`src/rtl/ram_bus_arbiter.sv`:
```
// ram_bus_arbiter: shares one single-port synchronous RAM between CPU and DMA.
// Fixed CPU priority, with a streak counter that bounds DMA starvation.
module ram_bus_arbiter #(
    parameter int unsigned ADDR_WIDTH     = 16,
    parameter int unsigned DATA_WIDTH     = 8,
    parameter int unsigned MAX_CPU_STREAK = 4
) (
    input  logic                  clk,
    input  logic                  reset,
    input  logic                  cpu_req,
    input  logic                  cpu_we,
    input  logic [ADDR_WIDTH-1:0] cpu_addr,
    input  logic [DATA_WIDTH-1:0] cpu_wdata,
    output logic                  cpu_ack,
    output logic [DATA_WIDTH-1:0] cpu_rdata,
    input  logic                  dma_req,
    input  logic                  dma_we,
    input  logic [ADDR_WIDTH-1:0] dma_addr,
    input  logic [DATA_WIDTH-1:0] dma_wdata,
    output logic                  dma_ack,
    output logic [DATA_WIDTH-1:0] dma_rdata,
    output logic                  ram_we,
    output logic [ADDR_WIDTH-1:0] ram_addr,
    output logic [DATA_WIDTH-1:0] ram_wdata,
    input  logic [DATA_WIDTH-1:0] ram_rdata,
    output logic                  busy,
    output logic                  owner_dma
);

    typedef enum logic [1:0] {
        ST_IDLE   = 2'd0,
        ST_ACCESS = 2'd1,
        ST_RESP   = 2'd2
    } state_e;

    localparam logic [3:0] STREAK_MAX = 4'(MAX_CPU_STREAK);

    state_e                state_q, state_d;
    logic [3:0]            streak_q, streak_d;
    logic                  owner_q, owner_d;
    logic                  we_q, we_d;
    logic [ADDR_WIDTH-1:0] addr_q, addr_d;
    logic [DATA_WIDTH-1:0] wdata_q, wdata_d;

    logic any_req;
    logic grant;
    logic grant_dma;
    logic streak_sat;

    assign any_req    = cpu_req | dma_req;
    assign streak_sat = (streak_q == STREAK_MAX);
    assign grant      = (state_q == ST_IDLE) & any_req;
    // DMA wins when alone, or when the CPU has used up its contested streak
    assign grant_dma  = dma_req & (~cpu_req | streak_sat);

    // State register
    always_ff @(posedge clk or negedge reset) begin
        if (!reset) begin
            state_q <= ST_IDLE;
        end else begin
            state_q <= state_d;
        end
    end

    // Next-state logic
    always_comb begin
        state_d = state_q;
        unique case (state_q)
            ST_IDLE:   if (any_req) state_d = ST_ACCESS;
            ST_ACCESS: state_d = ST_RESP;
            ST_RESP:   state_d = ST_IDLE;
            default:   state_d = ST_IDLE;
        endcase
    end

    // Grant capture and streak bookkeeping
    always_comb begin
        streak_d = streak_q;
        owner_d  = owner_q;
        we_d     = we_q;
        addr_d   = addr_q;
        wdata_d  = wdata_q;
        if (grant) begin
            owner_d = grant_dma;
            if (grant_dma) begin
                we_d     = dma_we;
                addr_d   = dma_addr;
                wdata_d  = dma_wdata;
                streak_d = 4'd0;
            end else begin
                we_d    = cpu_we;
                addr_d  = cpu_addr;
                wdata_d = cpu_wdata;
                if (dma_req && !streak_sat) begin
                    streak_d = streak_q + 4'd1;
                end
            end
        end
    end

    always_ff @(posedge clk or negedge reset) begin
        if (!reset) begin
            streak_q <= 4'd0;
            owner_q  <= 1'b0;
            we_q     <= 1'b0;
            addr_q   <= '0;
            wdata_q  <= '0;
        end else begin
            streak_q <= streak_d;
            owner_q  <= owner_d;
            we_q     <= we_d;
            addr_q   <= addr_d;
            wdata_q  <= wdata_d;
        end
    end

    // Outputs decoded from state so reset clears them without waiting an edge
    always_comb begin
        ram_we    = 1'b0;
        cpu_ack   = 1'b0;
        dma_ack   = 1'b0;
        cpu_rdata = '0;
        dma_rdata = '0;
        unique case (state_q)
            ST_ACCESS: ram_we = we_q;
            ST_RESP: begin
                if (owner_q) begin
                    dma_ack   = 1'b1;
                    dma_rdata = ram_rdata;
                end else begin
                    cpu_ack   = 1'b1;
                    cpu_rdata = ram_rdata;
                end
            end
            default: ;
        endcase
    end

    assign ram_addr  = addr_q;
    assign ram_wdata = wdata_q;
    assign busy      = (state_q != ST_IDLE);
    assign owner_dma = owner_q;

endmodule
```
`config.mk`:
```
export PLATFORM = ihp-sg13g2
export DESIGN_NAME = ram_bus_arbiter
export DESIGN_NICKNAME = d
export VERILOG_FILES = /design/src/rtl/ram_bus_arbiter.sv
export SDC_FILE = /design/constraint.sdc
export NUM_CORES = 1
export LEC_CHECK = 0
export ABC_AREA = 0
export BUFFER_PORTS_ARGS = -buffer_cell sg13g2_buf_4
export CAP_MARGIN = 30
export CORE_MARGIN = 22
export CORE_UTILIZATION = 43
export DETAILED_ROUTE_END_ITERATION = 12
export PLACE_DENSITY = 0.84
export SETUP_SLACK_MARGIN = 0.3
export SLEW_MARGIN = 10
export SYNTH_ARGS = -nofsm -noshare
export SYNTH_HDL_FRONTEND = slang
export SYNTH_SLANG_ARGS = --single-unit
```
`constraint.sdc`:
```
create_clock -name clk -period 0.8 [get_ports clk]
set_input_delay 0.12 -clock clk [delete_from_list [all_inputs] [get_ports clk]]
set_output_delay 0.12 -clock clk [all_outputs]
set_load 0.01 [all_outputs]
```
==> metrics.md, run 1 <==
| Metric | Value |
|---|---|
| PD cells | 1525 mW/mm^2 |
| Hold Startpoint | cpu_wdata[1] |
| Reg2reg setup slack | -270 ps |
| Final estimated routing congestion in global placement | 0.5778 |
| Fin nets | 487 |
| H-tree levels | 3 |
| Final setup margin | -265.1 ps |
| Core box area | a little under 0.008 mm^2 |
| Via count | about 2800 |
| Final setup viols | 51 |
| Clock buffer depth | 2 |
| Yosys cell types | 24 |
| Cell Area, Synth | 0.003455 mm^2 |
| Post-Syn Instances | between 200 and 250 |
| Sequential share of power | 36.5% |
| Slew @ Worst Pin | 181.8 ps |
| Die Height | 133.6 um |
| Clock transition at the registers of the reported paths | 50 ps |
| Failing checks | setup timing |
| Number of synthesis warnings | 1 |
| CTS tree | built |
| DR pass1 iterations | 4 |
| Antenna-violating nets left | 0 |
| Core Util, Final | 87.87% |
| Residual DRC | 0 |
| Post-DP Area | roughly 0.0053 mm^2 |
| Final Hold Vio Count | 0 |
| Max-cap viol count | 0 |
| Antenna violations before repair | 0 |
| Sw frac | 30.48% |
| Tap cells | 0 |
| Most frequent cells in the layout | 83 x buf_4, 62 x buf_8, 54 x buf_1, 31 x and2_1, 30 x o21ai_1 |
| Peak VDD IR | 17.49 mV |
| P&R area growth vs syn | 97.43% |
| Initial Util | 44.51% |
| Post-synthesis net count | 285 |
| Max-fanout violation count | 0 |
| Largest net degree at the start of global routing | 9 |
| Min-Delay Path Class | in -> reg |
| Worst-path fanout max | 8 |
| Unrepaired setup endpoints after global routing | true |
| Vias in the first global route | 2640 |
| Routed Wire Length | between 15 and 20 mm |
| Worst hold path depth | 3 |
| Clock root cell | buf_4 |
| Leak pwr | about 160 nW |
| FMAX | 0.9389 GHz |
| Layout cell share with drive strength beyond 1 | approximately three fifths |
| Worst hold endpoint | ram_wdata[1] |
| Critical Path Start Type | register |
| Switching power total | 3.170 mW |
| Final Max Tran Viols | 0 |
| Total CTS buffers | 9 |
| Total global routing overflow | 0 |
| Setup TNS | -9993 ps |
| Std-Cell Rows | 23 |
| WP data required | 890 ps |
| DIE WIDTH | around 130 um |
| Syn Area/Cell | 15.49 um^2 |
| CP Capture Type | register |
| Worst Clk Skew | 6.268 ps |
| Antenna diodes | 0 |
| Outcome | finished, violations left |
| Routed wl Metal4 | 1.806 mm |
| Final Cycle Share | 133.1% |
| Crit path DAT | ~1200 ps |
| Clock sink count | 32 |
| Design Area, Final | 0.006820 mm^2 |
| Commonest non-fill, non-tap cell in the layout | buf_4 |
| Ports | 107 |
| Reg-to-Reg Start | state_q[0] |
| Wirelength per Cell | about 36 um |
| Total GRT Usage | 10.36% |
| Routed wl Metal3 | between 6 and 7 mm |
| Logic pwr share | 54.0% |
| Worst Setup Path Type | reg -> reg |
| Internal power | between 7 and 8 mW |
| Die Area | 0.01786 mm^2 |
| Minimum clock period | 1065 ps |
| Metal2 WL | 7.415 mm |
| IO buf count | 106 |
| 1st-iter DRT viols | just under 300 |
| Slew Limit Headroom | approximately 90% |
| Clock power frac | a little under a tenth |
| Sequential area share after synthesis | 45.39% |
| Worst-Skew Late Latency | 230 ps |
| Flops & latches, synth | 32 |
| Hold slack | 75.52 ps |
| Post-DR vias/cell | 6.428 |
| R2R Path End | ram_addr[2] |
| First-pass GRT wire length | around 20 mm |
| Reg2Reg Depth | 8 |
| Final HPWL DP | 8.161 mm |
[flip-flops by register name, summed over array words and instances, names as in the netlist]
register,count
streak_q,4
owner_dma,1
ram_addr,16
we_q,1
ram_wdata,8
state_q,2
[worst max-delay path, stage by stage, from the launching register on]
cell	delay, ps
dfrbpq_2	200
buf_1	90
nor2_2	90
o21ai_1	90
buf_2	100
buf_8	90
buf_16	80
a21oi_2	80
a22oi_1	110
[cells in the mapped netlist, drive strengths merged]
cell type   n  area, um^2
a21o        4       50.80
a21oi      27       250.4
a22oi      25       271.2
and2       42       399.2
buf        16       283.0
dfrbpq     32        1568
inv        31       194.1
nand2       4       29.03
nand3       1       9.072
nand3b      1       12.70
nor2        3       29.03
nor2b       2       21.77
nor3        3       41.73
nor4        2       21.77
o21ai      30       272.2
[cell type report]
| class | count | area [um^2] |
|---|---|---|
| clock buffer | 16 | 181.4 |
| sequential | 32 | 1620 |
| timing repair buffer | 207 | 3241 |
| fill | 203 | 941.7 |
| inverter | 31 | 201.4 |
| multi-input combinational | 144 | 1577 |
[power by group through the flow]
stage          clock, mW  combinational (mW)  sequential (mW)
6_report           0.980                5.62             3.80
5_1_grt             1.06                5.89             3.84
4_1_cts            0.912                4.80             3.72
3_5_place_dp           0                3.19             3.54
3_3_place_gp           0                3.08             3.53
2_1_floorplan          0                1.45             3.64
[cells by family after synthesis]
kind of cell | after synthesis | share of synthesized area, %
AOI/OAI and AO/OA | 86 | 24.45
and+or+nand+nor | 58 | 16.34
buffers and inverters | 47 | 13.82
DFF | 32 | 45.39
[stage by stage]
stage / worst slack [ps] / std cells / power, mW
after detailed placement: -112.3 / 367 / 6.737
final: -265.1 / 430 / 10.40
after floorplan: -18.04 / 223 / 5.090
after CTS: -199.7 / 420 / 9.436
after global placement: -62.76 / 367 / 6.616
after global routing: -331.9 / 430 / 10.79
[routing by layer]
| metal | up-vias | track usage [%] | part of all wire (%) |
|---|---|---|---|
| Metal1 | 1189 | - | - |
| Metal3 | 234 | 15.08 | 40 |
| Metal2 | 1336 | 27.11 | 48 |
| Metal5 | - | 0 | 0.16 |
| Metal4 | 5 | 0.9055 | 12 |
[timing repair]
action	in CTS	in global routing
gates resized for setup	113	18
hold buffers	0	0
pin swaps	27	6
setup buffers	37	10
endpoints found under the setup margin	77	77
gates cloned	0	0
[how the worst max path moves through the flow]
| stage | start | end | slack, ps | cells past startpoint |
|---|---|---|---|---|
| 3_3_place_gp | streak_q[2] | ram_wdata[6] | -60 | 6 |
| 5_1_grt | state_q[0] | ram_addr[2] | -330 | 8 |
| 6_report | state_q[0] | ram_addr[2] | -270 | 8 |
| 4_1_cts | state_q[0] | cpu_rdata[5] | -200 | 5 |
| 3_5_place_dp | streak_q[2] | ram_addr[4] | -110 | 6 |
| 2_1_floorplan | streak_q[2] | ram_wdata[4] | -20 | 5 |
No activity file was read; power rests on OpenSTA's default activity.
==> inputs of run 2 (changes only) <==
REMOVE_ABC_BUFFERS = 1   (was default)
==> metrics.md, run 2 (synthesis gave the netlist of run 1 again) <==
| Metric | Value |
|---|---|
| DP Cell Count | 359 (was 367) |
| Critical Path Start Type | register (unchanged) |
| Final setup viols | 51 (unchanged) |
| Slew Limit Headroom | 91.24% (was 92.75%) |
| Vias in the first global route | 2395 (was 2640) |
| Post-DR vias/cell | 5.942 (was 6.428) |
| Worst Setup Path Type | reg -> reg (unchanged) |
| Fin cells | 411 (was 430) |
| Die Height | 133.6 um (unchanged) |
| Die Area | 0.01786 mm^2 (unchanged) |
| Initial Util | 44.51% (unchanged) |
| Minimum clock period | 1056 ps (was 1065 ps) |
| Worst-Skew Late Latency | 230 ps (about the same) |
| Final setup margin | -255.6 ps (was -265.1 ps) |
| Antenna violations before repair | 0 (unchanged) |
| 1st-iter DRT viols | 153 (was 295) |
| Crit-path most repeated cell | buf_1 |
| Final estimated routing congestion in global placement | 0.5542 (was 0.5778) |
| Std-Cell Rows | 23 (unchanged) |
| Peak VDD IR | 27.70 mV (was 17.49 mV) |
| Fillcell total | 245 (was 203) |
| Hold Startpoint | cpu_addr[15] (was cpu_wdata[1]) |
| Wirelength per Cell | 30.95 um (was 35.71 um) |
| Final Cycle Share | 132.0% (was 133.1%) |
| Commonest non-fill, non-tap cell in the layout | buf_4 (unchanged) |
| Ports | 107 (unchanged) |
| First-pass GRT wire length | 17.11 mm (was 19.88 mm) |
| Delay-heaviest family, CP | compound AO/OA/AOI/OAI gates (was buffers and inverters) |
| PD cells | 1523 mW/mm^2 (was 1525 mW/mm^2) |
| Largest net degree at the start of global routing | 9 (unchanged) |
| CTS tree | built (unchanged) |
| CP Capture Type | register (unchanged) |
| P&R area growth vs syn | 90.07% (was 97.43%) |
| Max reg flops | 16 (unchanged) |
| Worst path max stage delay | 200 ps (about the same) |
| Reg-to-Reg Start | streak_q[2] (was state_q[0]) |
| Clock root cell | buf_4 (unchanged) |
| Crit. Startpoint | streak_q[2] (was state_q[0]) |
| Slew @ Worst Pin | 219.7 ps (was 181.8 ps) |
| Min-Delay Path Class | in -> reg (unchanged) |
| # hold bufs at CTS | 0 (unchanged) |
| Total CTS buffers | 9 (unchanged) |
| Fin nets | 475 (was 487) |
| Critical-path top delay cell | dfrbpq_1 (was dfrbpq_2) |
| Failing checks | setup timing (unchanged) |
| Routed Wire Length | 12.72 mm (was 15.36 mm) |
| Unrepaired setup endpoints after global routing | true (unchanged) |
| Total power | 10.00 mW (was 10.40 mW) |
| Leak pwr | 168.3 nW (was 164.9 nW) |
| Total GRT Usage | 8.896% (was 10.36%) |
| DIE WIDTH | 133.6 um (unchanged) |
| Max-cap viol count | 0 (unchanged) |
| Total global routing overflow | 0 (unchanged) |
| Residual DRC | 0 (unchanged) |
| Final HPWL DP | 8.100 mm (was 8.161 mm) |
| Worst-path fanout max | 5 (was 8) |
| H-tree levels | 3 (unchanged) |
| FMAX | 0.9473 GHz (was 0.9389 GHz) |
| IO buf count | 106 (unchanged) |
| Final Max Tran Viols | 0 (unchanged) |
| Antenna diodes | 0 (unchanged) |
| Clock transition at the registers of the reported paths | 40 ps (was 50 ps) |
| Core box area | 0.007762 mm^2 (unchanged) |
| Crit path DAT | 1150 ps (was 1160 ps) |
| Critical path buffers and inverters | 3 (was 4) |
| Layout cell share with drive strength beyond 1 | 57.91% (was 58.37%) |
| Clock sink count | 32 (unchanged) |
| Most frequent cells in the layout | 84 x buf_4, 51 x buf_8, 43 x buf_1, 31 x and2_1, 30 x o21ai_1 (was 83 x buf_4, 62 x buf_8, 54 x buf_1, 31 x and2_1, 30 x o21ai_1) |
| Clock buffer depth | 2 (unchanged) |
| Via count | 2442 (was 2764) |
| Outcome | finished, violations left (unchanged) |
| Crit path cell chain | nor2b_2, a21oi_2, buf_1, buf_1, buf_8, o21ai_1, a22oi_1 (was buf_1, nor2_2, o21ai_1, buf_2, buf_8, buf_16, a21oi_2, a22oi_1) |
| WP data required | 900 ps (was 890 ps) |
| DR pass1 iterations | 4 (unchanged) |
| Max-fanout violation count | 0 (unchanged) |
| Antenna-violating nets left | 0 (unchanged) |
| Worst Clk Skew | 5.385 ps (was 6.268 ps) |
| Tap cells | 0 (unchanged) |
| Final Hold Vio Count | 0 (unchanged) |
## run 2: changes by cell type in the layout (fill, tap and decap cells not counted), sizes merged
cell and change:
buf -19
## run 2: layout make-up
cell class,instances,area [um^2],area share [%]
clock buffer,9,130.6,1.990
inverter,31,203.2,3.095
multi-input combinational,144,1560,23.76
sequential,32,1615,24.59
timing repair buffer,195,3057,46.56
## run 2: power breakdown
group	switching, mW	internal (mW)	total (mW)
clock network	0.423	0.412	0.835
registers	0.402	3.34	3.74
logic	2.00	3.43	5.43
total	2.82	7.18	10.0
## run 2: path summary, 6_finish.rpt
kind / slack [ps] / depth (start not counted) / end
max in group asynchronous: 460 / 2 / we_q
worst max register to register: -260 / 7 / ram_wdata[0]
worst max-delay path: -260 / 7 / ram_wdata[0]
worst min-delay path: 70 / 3 / ram_addr[15]
min in group asynchronous: 110 / 1 / ram_addr[9]
worst min register to register: 320 / 2 / ram_addr[5]
## run 2: metal layers
layer | vias up | global-route usage [%] | wire [um]
Metal1 | 1161 | - | -
Metal2 | 1130 | 23.94 | 6633
Metal3 | 147 | 12.72 | 4992
Metal4 | 4 | 0.4261 | 1061
Metal5 | - | 0 | 31
## run 2: per-stage QoR
step | setup WS, ps | setup TNS, ps | util [%] | hold slack (ps) | instance area, um^2
CTS | -206.8 | -6314 | 80.06 | 60.27 | 6214
global placement | -90.08 | -1666 | 66.71 | 284.6 | 5178
detailed placement | -133.9 | -2753 | 66.71 | 288.5 | 5178
floorplan | -886.3 | -24210 | - | 217.0 | 3172
finish | -255.6 | -10040 | 84.60 | 67.14 | 6566
global route | -294.9 | -12590 | 84.60 | 50.27 | 6566
## run 2: timing repair
action	in CTS	in global routing
gates resized for setup	114	27
endpoints found under the setup margin	77	77
hold endpoints to repair	0	0
pin swaps	39	24
setup buffers	30	13
## run 2: worst register-to-register path: cells and delay by family (launching register included)
family	cells	stage delay, ps
AOI/OAI and AO/OA	3	300
buffers and inverters	3	280
and+or+nand+nor	1	150
DFF	1	200
